==> config.mk <==
export PLATFORM = asap7
export DESIGN_NAME = mvt_out_stream_arbiter
export DESIGN_NICKNAME = d
export VERILOG_FILES = /design/src/rtl/mvt_out_stream_arbiter.sv
export SDC_FILE = /design/constraint.sdc
export NUM_CORES = 1
export LEC_CHECK = 0
export BUFFER_PORTS_ARGS = -buffer_cell BUFx2_ASAP7_75t_R
export CORE_MARGIN = 0.5
export CORE_UTILIZATION = 45
export CORNER = TC
export DETAILED_ROUTE_END_ITERATION = 10
export SLEW_MARGIN = 20
export SYNTH_ARGS = -nofsm -noshare
export SYNTH_HDL_FRONTEND = slang
export SYNTH_SLANG_ARGS = --single-unit
==> constraint.sdc <==
# times in ps, capacitances in fF
create_clock -name ap_clk -period 510 [get_ports ap_clk]
set_clock_uncertainty 15 [all_clocks]
set_input_delay 0 -clock ap_clk [delete_from_list [all_inputs] [get_ports ap_clk]]
set_output_delay 0 -clock ap_clk [all_outputs]
set_load 1 [all_outputs]
==> src/rtl/mvt_out_stream_arbiter.sv <==
// mvt_out_stream_arbiter
// Merges the two HLS ap_fifo result streams (x1_out -> channel 0, x2_out -> channel 1)
// onto a narrow serial debug port. Each channel has a small FIFO. A round-robin scheduler
// picks which FIFO to drain. Each word goes out as one frame: a header nibble
// {1, zeros, ch} followed by DATA_W/OUT_W data nibbles, MSB first.
//
// Ports
//   ap_clk, ap_rst          clock, synchronous active-high reset
//   x1_out_din/_write       channel 0 write data / strobe
//   x1_out_full_n           channel 0 FIFO not full (low during reset)
//   x2_out_din/_write       channel 1 write data / strobe
//   x2_out_full_n           channel 1 FIFO not full (low during reset)
//   data_out, data_valid    registered frame nibble and its valid flag
//   probe_out               registered pulse aligned with the last nibble of a frame
module mvt_out_stream_arbiter #(
    parameter int unsigned DATA_W = 32,
    parameter int unsigned OUT_W  = 4,
    parameter int unsigned DEPTH  = 4
) (
    input  logic              ap_clk,
    input  logic              ap_rst,
    input  logic [DATA_W-1:0] x1_out_din,
    input  logic              x1_out_write,
    output logic              x1_out_full_n,
    input  logic [DATA_W-1:0] x2_out_din,
    input  logic              x2_out_write,
    output logic              x2_out_full_n,
    output logic [OUT_W-1:0]  data_out,
    output logic              data_valid,
    output logic              probe_out
);

    localparam int unsigned N      = DATA_W / OUT_W;
    localparam int unsigned PTR_W  = $clog2(DEPTH);
    localparam int unsigned CNT_W  = $clog2(DEPTH + 1);
    localparam int unsigned BEAT_W = $clog2(N + 1);

    localparam logic [1:0] ST_IDLE = 2'd0;
    localparam logic [1:0] ST_HDR  = 2'd1;
    localparam logic [1:0] ST_DATA = 2'd2;

    // FIFO storage and bookkeeping, index 0 = x1_out, index 1 = x2_out
    logic [DATA_W-1:0] mem_q    [2][DEPTH];
    logic [DATA_W-1:0] din      [2];
    logic [PTR_W-1:0]  wr_ptr_q [2];
    logic [PTR_W-1:0]  wr_ptr_d [2];
    logic [PTR_W-1:0]  rd_ptr_q [2];
    logic [PTR_W-1:0]  rd_ptr_d [2];
    logic [CNT_W-1:0]  count_q  [2];
    logic [CNT_W-1:0]  count_d  [2];
    logic [1:0]        full_n_q, full_n_d;
    logic [1:0]        push, pop, pending;

    // Scheduler / framer state
    logic [1:0]        state_q, state_d;
    logic [DATA_W-1:0] sh_q, sh_d;
    logic [BEAT_W-1:0] cnt_q, cnt_d;
    logic              cur_ch_q, cur_ch_d;
    logic              last_grant_q, last_grant_d;
    logic [OUT_W-1:0]  data_out_q, data_out_d;
    logic              data_valid_q, data_valid_d;
    logic              probe_q, probe_d;
    logic              grant_ch;
    logic              take;
    logic [OUT_W-1:0]  hdr_nib;

    assign din[0] = x1_out_din;
    assign din[1] = x2_out_din;

    // full_n is registered, so a write is accepted exactly when the producer sees full_n=1
    assign push = {x2_out_write & full_n_q[1], x1_out_write & full_n_q[0]};

    always_comb begin
        for (int c = 0; c < 2; c++) begin
            pending[c] = (count_q[c] != '0);
        end
    end

    // Round-robin: on a tie, the channel that did not win last time goes next
    always_comb begin
        if (pending[0] && pending[1]) begin
            grant_ch = ~last_grant_q;
        end else begin
            grant_ch = pending[1];
        end
    end

    always_comb begin
        hdr_nib            = '0;
        hdr_nib[OUT_W-1]   = 1'b1;
        hdr_nib[0]         = cur_ch_q;
    end

    always_comb begin
        state_d      = state_q;
        sh_d         = sh_q;
        cnt_d        = cnt_q;
        cur_ch_d     = cur_ch_q;
        last_grant_d = last_grant_q;
        data_out_d   = '0;
        data_valid_d = 1'b0;
        probe_d      = 1'b0;
        pop          = '0;
        take         = 1'b0;

        case (state_q)
            ST_IDLE: begin
                if (pending != '0) begin
                    take = 1'b1;
                end
            end
            ST_HDR: begin
                data_out_d   = hdr_nib;
                data_valid_d = 1'b1;
                cnt_d        = '0;
                state_d      = ST_DATA;
            end
            ST_DATA: begin
                data_out_d   = sh_q[DATA_W-1 -: OUT_W];
                data_valid_d = 1'b1;
                sh_d         = sh_q << OUT_W;
                cnt_d        = cnt_q + BEAT_W'(1);
                if (cnt_q == BEAT_W'(N - 1)) begin
                    probe_d = 1'b1;
                    // Chain straight into the next header when work is waiting
                    if (pending != '0) begin
                        take = 1'b1;
                    end else begin
                        state_d = ST_IDLE;
                    end
                end
            end
            default: state_d = ST_IDLE;
        endcase

        if (take) begin
            pop[grant_ch] = 1'b1;
            sh_d          = mem_q[grant_ch][rd_ptr_q[grant_ch]];
            cur_ch_d      = grant_ch;
            last_grant_d  = grant_ch;
            state_d       = ST_HDR;
        end
    end

    always_comb begin
        for (int c = 0; c < 2; c++) begin
            wr_ptr_d[c] = wr_ptr_q[c] + PTR_W'(push[c]);
            rd_ptr_d[c] = rd_ptr_q[c] + PTR_W'(pop[c]);
            count_d[c]  = count_q[c] + CNT_W'(push[c]) - CNT_W'(pop[c]);
            full_n_d[c] = (count_d[c] != CNT_W'(DEPTH));
        end
    end

    always_ff @(posedge ap_clk) begin
        if (ap_rst) begin
            for (int c = 0; c < 2; c++) begin
                wr_ptr_q[c] <= '0;
                rd_ptr_q[c] <= '0;
                count_q[c]  <= '0;
            end
            full_n_q     <= '0;
            state_q      <= ST_IDLE;
            sh_q         <= '0;
            cnt_q        <= '0;
            cur_ch_q     <= 1'b0;
            last_grant_q <= 1'b1;
            data_out_q   <= '0;
            data_valid_q <= 1'b0;
            probe_q      <= 1'b0;
        end else begin
            for (int c = 0; c < 2; c++) begin
                wr_ptr_q[c] <= wr_ptr_d[c];
                rd_ptr_q[c] <= rd_ptr_d[c];
                count_q[c]  <= count_d[c];
            end
            full_n_q     <= full_n_d;
            state_q      <= state_d;
            sh_q         <= sh_d;
            cnt_q        <= cnt_d;
            cur_ch_q     <= cur_ch_d;
            last_grant_q <= last_grant_d;
            data_out_q   <= data_out_d;
            data_valid_q <= data_valid_d;
            probe_q      <= probe_d;
        end
    end

    // Storage needs no reset: pointers and counts are cleared instead
    always_ff @(posedge ap_clk) begin
        for (int c = 0; c < 2; c++) begin
            if (push[c]) begin
                mem_q[c][wr_ptr_q[c]] <= din[c];
            end
        end
    end

    assign x1_out_full_n = full_n_q[0];
    assign x2_out_full_n = full_n_q[1];
    assign data_out      = data_out_q;
    assign data_valid    = data_valid_q;
    assign probe_out     = probe_q;

endmodule

After elaboration in Yosys (flattened, before gate mapping)
Memories as Yosys holds them, arrays and structs flattened. Index checks and enable logic that the tools add are counted. Widths: inputs -> output; s select.

Word-level logic and storage cells: 106. Input port bits: 68. Register bits after elaboration: 48. Memory bits (writable): 270. Memories: 4. Output and inout port bits: 8.

Memory list: mem_q (words 2, bits a word 128, read ports 1, clocked after Yosys merged registers in 0, wr ports 2, line 43) `logic [DATA_W-1:0] mem_q [2][DEPTH];`; count_q (words 2, bits a word 3, read ports 2, clocked after Yosys merged registers in 0, wr ports 2, line 49) `logic [CNT_W-1:0] count_q [2];`; rd_ptr_q (words 2, bits a word 2, read ports 3, clocked after Yosys merged registers in 0, wr ports 2, line 47) `logic [PTR_W-1:0] rd_ptr_q [2];`; wr_ptr_q (words 2, bits a word 2, read ports 2, clocked after Yosys merged registers in 0, wr ports 2, line 45) `logic [PTR_W-1:0] wr_ptr_q [2];`.

Add/subtract/negate cells: 9. Bitwise logic cells: 14. Equality and inequality tests: 10. Reduce and logical (&&, ||, !) cells: 15. Muxes and demuxes: 37. Magnitude comparators: 7.

Operator list (number): $mux 128 (2); $mux 32 (6); $demux 32 s2 (2); $bmux 32 s2 (1); $pmux 4 s2 (2); $mux 2 (7); $mux 1 (12); $ne 3x3->1 const B (4); $ge 3x3->1 const B (3); $not 2->3 (3); $add 2x1->2 (4); $add 3x1->3 (2); $lt 3x1->1 const B (2); $mux 3 (2); $ne 2x2->1 const B (3); $or 1x1->1 (6); $pmux 2 s3 (1); $reduce_and 3->1 (2); $reduce_bool 2->1 (3); $reduce_bool 3->1 (2); $reduce_or 2->1 (3); $sub 3x1->3 (2); $add 4x1->4 const B (1); $eq 4x3->1 const B (1); other kinds (10) (16).

Longest topological paths before layout
Gate-level depths: netlist (run 1). An unclocked memory read counts as a cell.

Word-level depth: 11. Depth in mapped cells: 10. Gate-level depth less buffers: 9.

Worst setup path after synthesis (run 1)
OpenSTA, ideal clock, no wires.

Path kind: register to register. Start: memory count_q[0][4] (netlist name). End: register full_n_q[1]. Stages on the path, launching flop included: 11. Required time: 475.1 ps. Buffers on the path: 1. Slack: 105.3 ps. Library setup time: 19.9 ps. Clock period less this slack: 404.7 ps. Arrival: 369.8 ps. Cells stage by stage: DFFHQNx1 > NAND3x2 > BUFx3 > AND2x4 > AND4x2 > NOR3x1 > FAx1 > XOR2x2 > XNOR2x2 > OR2x2 > OA31x2.

RTL lines: start: declaration (line 49); end signal: assignment (line 176) `full_n_q <= full_n_d;`; end: declaration (line 51) `logic [1:0] full_n_q, full_n_d;`.

==> results_dict.tcl, run 1 <==
set metrics [dict create \
    h-tree-depth 1 \
    finalHoldViolations 1 \
    syn_area_um2 207.7 \
    ys_ff_latch 318 \
    crit_path_start_kind "register" \
    root_buffer "BUFx8" \
    critPathCapture "sh_q[23]" \
    yosysWarnings 1 \
    die_w_um 22.48 \
    syn_to_final_growth_pct 20.61 \
    grt_max_degree 66 \
    power_density_nw_per_um2 16410 \
    dp_hpwl_um 2908 \
    drc_errors 0 \
    fin_crit_sh_pct 85.42 \
    path_clk_slew_ps 18 \
    ant_nets 0 \
    io_pins 76 \
    pwr-share-comb_pct 47.9 \
    synth_cell_types 40 \
    cp-startpoint "count_q[0][4]" \
    cp-end-kind "register" \
    vias_per_cell 6.966 \
    leakagePower_nw 211.7 \
    avgSynthCellArea_um2 0.1359 \
    worstReg2RegEnd "sh_q[23]" \
    timing.final.max_slew_violations 0 \
    relSlewSlack_pct 24.09 \
    switching_share_pct 34.31 \
    tns_ps 0 \
    drt-total-wl_um 4548 \
    grtUsageTotal_pct 10.66 \
    drive_gt1_share_pct 40.49 \
    worstHoldPathType "in2reg" \
    n_antenna_cell 0 \
    clockPowerShare_pct 14.7 \
    critPathKind "reg2reg" \
    holdWs_ps -0.9399 \
    io_buffers 75 \
    instances_no_fill 2124 \
    maxCapViolations 0 \
    violations "hold timing" \
    reg2reg_from "count_q[0][4]" \
    grt-ovfl-total 0 \
    syn_nets 1599 \
    min_period_ps 435.6 \
    grt_pass1_wl_um 6967 \
    crit_required_ps 577 \
    dp.cells 1670 \
    p_int_w 0.002700 \
    ir_worst_vdd_v 0.008103 \
    die_y_um 22.48 \
    cts_tree "done" \
    gp_congestion 0.5737 \
    synth_cells 1529 \
    cts_buffers 19 \
    critPathArrivalTime_ps 503 \
    nets 2023 \
    fmax_mhz 2296 \
    grt_pass1_vias 13470 \
    cts.sinks 318 \
    clk_path_buf_depth 3 \
    setup_viol 0 \
    outcome "finished, violations left" \
    cts_hold_buf 344 \
    sequentialPowerShare_pct 37.4 \
    final_cell_mix "BUFx2, AO21x1, DFFHQNx1" \
    reg2reg_depth 6 \
    r2r_setup_slack_ps 74 \
    fp-row-count 79 \
    yosysSeqAreaShare_pct 44.64 \
    rsz0062_at_grt "false" \
    postCtsSetupRepairBufs 0 \
    fin_total_pwr_w 0.004111 \
    cp_max_fo 59 \
    worstMarginPinSlew_ps 242.9 \
    drtPass1Iterations 4 \
    final_common_cell "BUFx2" \
    dr_total_vias 14800 \
    core_area_um2 457.3 \
    post_cts_resized 0 \
    switching_power_w 0.001411 \
    drtIter0Drc 365 \
    die-area_um2 505.5 \
    initial_utilization_pct 45.43 \
    wl_per_cell_um 2.141 \
    clk_latency_ps 92 \
]
==> area by class of cell <==
cell class | instances | area (um^2)
inverter | 28 | 1.225
timing repair buffer | 525 | 39.61
clock inverter | 6 | 0.8748
multi-input combinational | 1061 | 103.7
sequential | 318 | 92.73
fill | 2417 | 206.7
clock buffer | 28 | 7.800
tap | 158 | 4.607
==> power groups by stage <==
stage	registers (W)	clock network (W)	logic [W]
global route	0.00156	0.000632	0.00206
floorplan	0.00154	0	0.00169
global placement	0.00156	0	0.00182
detailed placement	0.00156	0	0.00183
finish	0.00154	0.000604	0.00197
CTS	0.00154	0.000611	0.00194
==> logic make-up (layout without fill, tap and decap cells) <==
group	Yosys count	count (layout)	synth area share (%)
compound gates	559	559	27.91
xor+xnor	8	8	0.6177
fa+ha+maj	2	2	0.1965
buf+inv	150	587	5.447
flops	318	318	44.64
simple gates	492	492	21.19
==> worst min path at each step <==
stage | from | endpoint | slack (ps) | cells past startpoint
6_report | x1_out_write | count_q[0][0] | -0.9 | 7
5_1_grt | x1_out_din[16] | mem_q[0][80] | 0.2 | 7
4_1_cts | x1_out_din[31] | mem_q[0][127] | -79 | 2
3_5_place_dp | x2_out_din[7] | mem_q[1][103] | 15 | 2
3_3_place_gp | x2_out_din[7] | mem_q[1][7] | 15 | 2
2_1_floorplan | x2_out_din[0] | mem_q[1][0] | -7 | 1
==> worst max-delay path, cell delays in order, from the launching register on <==
cell	delay [ps]
DFFHQNx1	73
NAND3x2	43
BUFx3	73
AO21x1	46
AOI211x1	80
AO32x1	58
OA21x2	24
==> registers in the layout, indices dropped and copies added (netlist names) <==
name and cells:
mem_q 256, sh_q 32, count_q 6, cnt_q 4, data_out 4, rd_ptr_q 4, wr_ptr_q 4, full_n_q 2
state_q 2, cur_ch_q 1, data_valid 1, last_grant_q 1, probe_out 1
==> Yosys cell counts, drive strengths merged <==
| master | instances | share of area (%) |
|---|---|---|
| AND2 | 136 | 5.8 |
| AND3 | 20 | 0.84 |
| AND4 | 6 | 0.30 |
| AO21 | 339 | 14 |
| AO211 | 1 | 0.11 |
| AO221 | 53 | 3.7 |
| AO31 | 2 | 0.22 |
| AO32 | 12 | 0.67 |
| AOI21 | 8 | 0.45 |
| AOI211 | 1 | 0.084 |
| AOI22 | 1 | 0.070 |
| AOI221 | 1 | 0.098 |
| BUF | 122 | 4.9 |
| DFFHQN | 318 | 45 |
| FA | 2 | 0.20 |
| INV | 28 | 0.59 |
| NAND2 | 30 | 1.3 |
| NAND3 | 4 | 0.37 |
| NOR2 | 268 | 11 |
| NOR3 | 3 | 0.23 |
| OA21 | 76 | 3.7 |
| OA211 | 1 | 0.056 |
| OA222 | 3 | 0.25 |
| OA31 | 4 | 0.42 |
| OAI21 | 19 | 1.1 |
| OAI22 | 38 | 2.7 |
| OR2 | 3 | 0.13 |
| OR3 | 16 | 0.67 |
| OR4 | 4 | 0.20 |
| OR5 | 2 | 0.11 |
| XNOR2 | 6 | 0.46 |
| XOR2 | 2 | 0.15 |
==> routing by layer <==
| layer | vias up | part of all wire (%) | GRT usage [%] | wire length (um) |
|---|---|---|---|---|
| M5 | 2 | 2.1 | 1.470 | 94 |
| M7 | - | 0 | 0 | 0 |
| M2 | 8070 | 39 | 24.02 | 1773 |
| M3 | 521 | 54 | 24.22 | 2460 |
| M1 | 6108 | - | - | - |
| M6 | 0 | 0 | 0 | 0 |
| M4 | 94 | 4.8 | 1.482 | 219 |
==> metrics by stage <==
stage               utilization, %  instance area [um^2]  hold slack (ps)  setup WS, ps
floorplan                        -                 207.7           -6.801         105.3
global placement             46.02                 210.4            14.72         93.22
detailed placement           46.09                 210.7            14.82         89.03
CTS                          53.47                 244.5           -79.16         81.99
global route                 54.79                 250.5           0.1918         69.92
finish                       54.79                 250.5          -0.9399         74.37
Note: power is estimated with default switching activity, not from simulation.
==> run 2, diff against run 1 <==
CELL_PAD_IN_SITES_DETAIL_PLACEMENT = 0   (was default)
CELL_PAD_IN_SITES_GLOBAL_PLACEMENT = 1   (was default)
PLACE_DENSITY_LB_ADDON = 0.1   (was default)
==> run 2 against run 1 <==
The run now ends clean. First-iteration DRC count down 0.82%. Flip-flop and latch count stayed put. Combinational power about the same. Maximum frequency is 1.7% lower. Clock power decreased by 9.8%. Critical endpoint is now full_n_q[0].
==> results_dict.tcl, run 2 (synthesis gave the netlist of run 1 again) <==
set metrics [dict create \
    timing.final.max_slew_violations 0 \
    dp_hpwl_um 2991 \
    maxCapViolations 0 \
    power_density_nw_per_um2 16360 \
    drtPass1Iterations 5 \
    drt-total-wl_um 4698 \
    grtUsageTotal_pct 11.01 \
    cp_max_fo 21 \
    dp.cells 1670 \
    drive_gt1_share_pct 39.97 \
    cts.sinks 318 \
    critPathKind "reg2reg" \
    die_y_um 22.48 \
    die-area_um2 505.5 \
    ir_worst_vdd_v 0.008690 \
    r2r_setup_slack_ps 67 \
    instances_no_fill 2107 \
    fp-row-count 79 \
    grt-ovfl-total 0 \
    cts_buffers 19 \
    finalInstanceArea_um2 248.0 \
    outcome "finished clean" \
    crit_required_ps 580 \
    crit_path_start_kind "register" \
    initial_utilization_pct 45.43 \
    root_buffer "BUFx8" \
    cts_tree "done" \
    reg2reg_from "count_q[0][4]" \
    io_buffers 75 \
    reg2reg_depth 10 \
    min-delay-start "x2_out_din[18]" \
    ant_nets 0 \
    fmax_mhz 2256 \
    wl_per_cell_um 2.230 \
    io_pins 76 \
    path_clk_slew_ps 20 \
    post_cts_resized 0 \
    grt_pass1_vias 13440 \
    setup_viol 0 \
    dr_total_vias 14780 \
    final_cell_mix "BUFx2, AO21x1, DFFHQNx1" \
    relSlewSlack_pct 16.85 \
    worstMarginPinSlew_ps 266.1 \
    n_antenna_cell 0 \
    critPathArrivalTime_ps 514 \
    core_area_um2 457.3 \
    cts_hold_buf 342 \
    largest_reg_flops 256 \
    fin_total_pwr_w 0.004058 \
    whs_path_depth 7 \
    final_common_cell "BUFx2" \
    postCtsSetupRepairBufs 0 \
    drtIter0Drc 362 \
    worstHoldPathType "in2reg" \
    vias_per_cell 7.012 \
    tns_ps 0 \
    rsz0062_at_grt "false" \
    grt_max_degree 70 \
    nets 2006 \
    grt_pass1_wl_um 7135 \
    clk_path_buf_depth 3 \
    cp-startpoint "count_q[0][4]" \
    drc_errors 0 \
    cp-end-kind "register" \
    final_util_pct 54.24 \
    finalHoldViolations 0 \
    fin_crit_sh_pct 86.93 \
    die_w_um 22.48 \
    gp_congestion 0.5822 \
    h-tree-depth 1 \
    clk_latency_ps 91 \
    syn_to_final_growth_pct 19.40 \
    min_period_ps 443.4 \
    leakagePower_nw 209.0 \
    place_area_um2 210.9 \
]
run 2: cell count changes in the layout (fill, tap and decap cells not counted), sizes merged:
cell,before,now
INV,33,34
BUF,553,536
CKINVDC,1,0
run 2: path summary, 6_finish.rpt:
| check | endpoint |
|---|---|
| worst max register to register | full_n_q[0] |
| worst max-delay path | full_n_q[0] |
| worst min-delay path | mem_q[1][82] |
| worst min register to register | data_out[1] |
run 2: final cells by class:
cell class              count  area, um^2
clock buffers              28       6.707
flip-flops and latches    318       92.73
clock inverters             6      0.5832
fillers                  2484       209.3
inverters                  28       1.225
repair buffers            508       38.49
well taps                 158       4.607
multi-input cells        1061       103.7
run 2: per-stage QoR:
step                hold WS (ps)  setup WS [ps]
global route              0.9718          50.39
floorplan                 -6.801          105.3
detailed placement         15.36          81.07
finish                     2.414          66.65
global placement           15.25          84.56
CTS                       -79.53          82.10
run 2: worst max-delay path, cell delays in order, from the launching register on:
cell	delay (ps)
DFFHQNx1	73
NAND3x2	64
OAI21x1	45
OR4x1	56
AND3x1	26
FAx1	24
XOR2x2	30
XNOR2x2	36
OR2x2	25
OA31x2	23
BUFx2	20
run 2: layer usage:
metal | track usage (%) | wire, um | share of wire, %
M2 | 24.50 | 1848 | 39
M3 | 25.30 | 2550 | 54
M4 | 1.521 | 210 | 4.5
M5 | 1.502 | 89 | 1.9
M6 | 0 | 0 | 0
M7 | 0 | 0 | 0
run 2: power by group:
part | switching, W | total [W] | internal (W)
Combinational | 0.000929 | 0.00198 | 0.00105
Sequential | 0.000218 | 0.00154 | 0.00132
Clock | 0.000268 | 0.000545 | 0.000277
==> run 3, diff against run 2 <==
PLACE_DENSITY = 0.78   (was default)
PLACE_DENSITY_LB_ADDON = default   (was 0.1)
==> run 3 against run 2 <==
The flow now finishes with violations (hold timing). Via count decreased by 0.20%. Global-route usage decreased by 0.52 points. Non-clock buffer count decreased by 3. Setup slack got worse by 20 ps. Sequential share of layout area increased by 0.15 points. Routed wire length decreased by 4.7%. Clock-buffer cell count unchanged. Worst hold slack got worse by 3.0 ps. Combinational power about the same. First-iteration DRC count decreased by 4.4%.
==> results_dict.tcl, run 3 (synthesis gave the netlist of run 1 again) <==
set metrics [dict create \
    nets 2003 \
    gp_congestion 0.5642 \
    cp_max_fo 45 \
    crit_required_ps 565 \
    outcome "finished, violations left" \
    min_period_ps 463.7 \
    violations "hold timing" \
    drt-total-wl_um 4476 \
    grt_max_degree 66 \
    holdWs_ps -0.5657 \
    wl_per_cell_um 2.131 \
    ir_worst_vdd_v 0.006425 \
    clk_path_buf_depth 3 \
    fin_ws_ps 46.31 \
    dp_hpwl_um 2920 \
    min-delay-start "x1_out_write" \
    io_buffers 75 \
    timing.final.max_slew_violations 0 \
    tns_ps 0 \
    cts.sinks 318 \
    whs_path_depth 7 \
    fp-row-count 79 \
    clk_latency_ps 88 \
    grt_pass1_vias 13580 \
    cp-end-kind "register" \
    whs_endpoint "full_n_q[0]" \
    finalHoldViolations 1 \
    drtPass1Iterations 4 \
    post_cts_resized 0 \
    grt_pass1_wl_um 6929 \
    critPathArrivalTime_ps 519 \
    final_cell_mix "BUFx2, AO21x1, DFFHQNx1" \
    drtIter0Drc 346 \
    worstHoldPathType "in2reg" \
    cts_buffers 19 \
    vias_per_cell 7.021 \
    h-tree-depth 1 \
    root_buffer "BUFx8" \
    grt-ovfl-total 0 \
    power_density_nw_per_um2 16340 \
    reg2reg_from "count_q[0][4]" \
    worstMarginPinSlew_ps 197.1 \
    crit_path_start_kind "register" \
    setup_viol 0 \
    fill_cells 2425 \
    die-area_um2 505.5 \
    fin_total_pwr_w 0.004035 \
    final_common_cell "BUFx2" \
    grtUsageTotal_pct 10.49 \
    syn_to_final_growth_pct 18.91 \
    maxCapViolations 0 \
    core_area_um2 457.3 \
    die_y_um 22.48 \
    fin_crit_sh_pct 90.92 \
    n_antenna_cell 0 \
    largest_reg_flops 256 \
    relSlewSlack_pct 38.42 \
    reg2reg_depth 6 \
    critPathKind "reg2reg" \
    io_pins 76 \
    cts_tree "done" \
    r2r_setup_slack_ps 46 \
    die_w_um 22.48 \
    worstReg2RegEnd "sh_q[6]" \
    dr_total_vias 14750 \
    leakagePower_nw 206.9 \
    drive_gt1_share_pct 39.75 \
    initial_utilization_pct 45.43 \
    drc_errors 0 \
    place_ws_ps 49.35 \
    ant_nets 0 \
    path_clk_slew_ps 17 \
    rsz0062_at_grt "false" \
    fmax_mhz 2157 \
]
## run 3: changes by cell type in the layout (fill, tap and decap cells not counted)
cell and delta:
BUFx3 +4, BUFx6f -1, INVx3 -3, BUFx10 +1, BUFx16f -2, BUFx4f -2, BUFx2 -3, INVx6 -1
## run 3: stage by stage
step,hold WS [ps],cell area (um^2),std cells,utilization (%)
floorplan,-6.801,207.7,1529,-
global placement,14.88,210.9,1672,46.11
detailed placement,14.95,210.9,1672,46.11
CTS,-74.91,242.8,2043,53.11
global route,0.6213,247.0,2100,54.02
finish,-0.5657,247.0,2100,54.02
## run 3: final cells by class
class / count / area, um^2 / share of cell area [%]
multi-input cells: 1061 / 103.7 / 41.97
flip-flops and latches: 318 / 92.73 / 37.54
repair buffers: 505 / 37.63 / 15.24
clock buffers: 28 / 6.882 / 2.786
well taps: 158 / 4.607 / 1.865
inverters: 28 / 1.225 / 0.4958
clock inverters: 2 / 0.2479 / 0.1003
## run 3: metal layers
metal	wire (um)	GRT usage (%)
M2	1755	23.62
M3	2406	23.84
M4	210	1.283
M5	103	1.629
M6	0	0
M7	0	0
## run 3: worst max path at each step
stage,start,to,slack (ps),cells after the start
after detailed placement,count_q[0][4],sh_q[6],49,6
after global placement,count_q[0][4],sh_q[6],51,6
after floorplan,count_q[0][4],full_n_q[1],105,10
after CTS,count_q[0][4],sh_q[6],46,6
final,count_q[0][4],sh_q[6],46,6
after global routing,count_q[0][4],sh_q[6],33,6
## run 3: worst max-delay path, cell delays in order, from the launching register on
cell and delay (ps):
DFFHQNx1 73, NAND3x2 63, BUFx3 73, AOI21x1 23
OR4x1 111, OA222x2 65, AOI21x1 13
## run 3: power by group
part           total (W)  switching (W)  internal (W)
sequential       0.00154       0.000219       0.00132
combinational    0.00196       0.000917       0.00104
clock           0.000540       0.000258      0.000282
total            0.00404        0.00139       0.00264
## run 3: what timing repair did
item	4_1_cts	5_1_grt
endpoints found under the hold margin	284	63
hold buffers	341	57
setup buffers	0	0
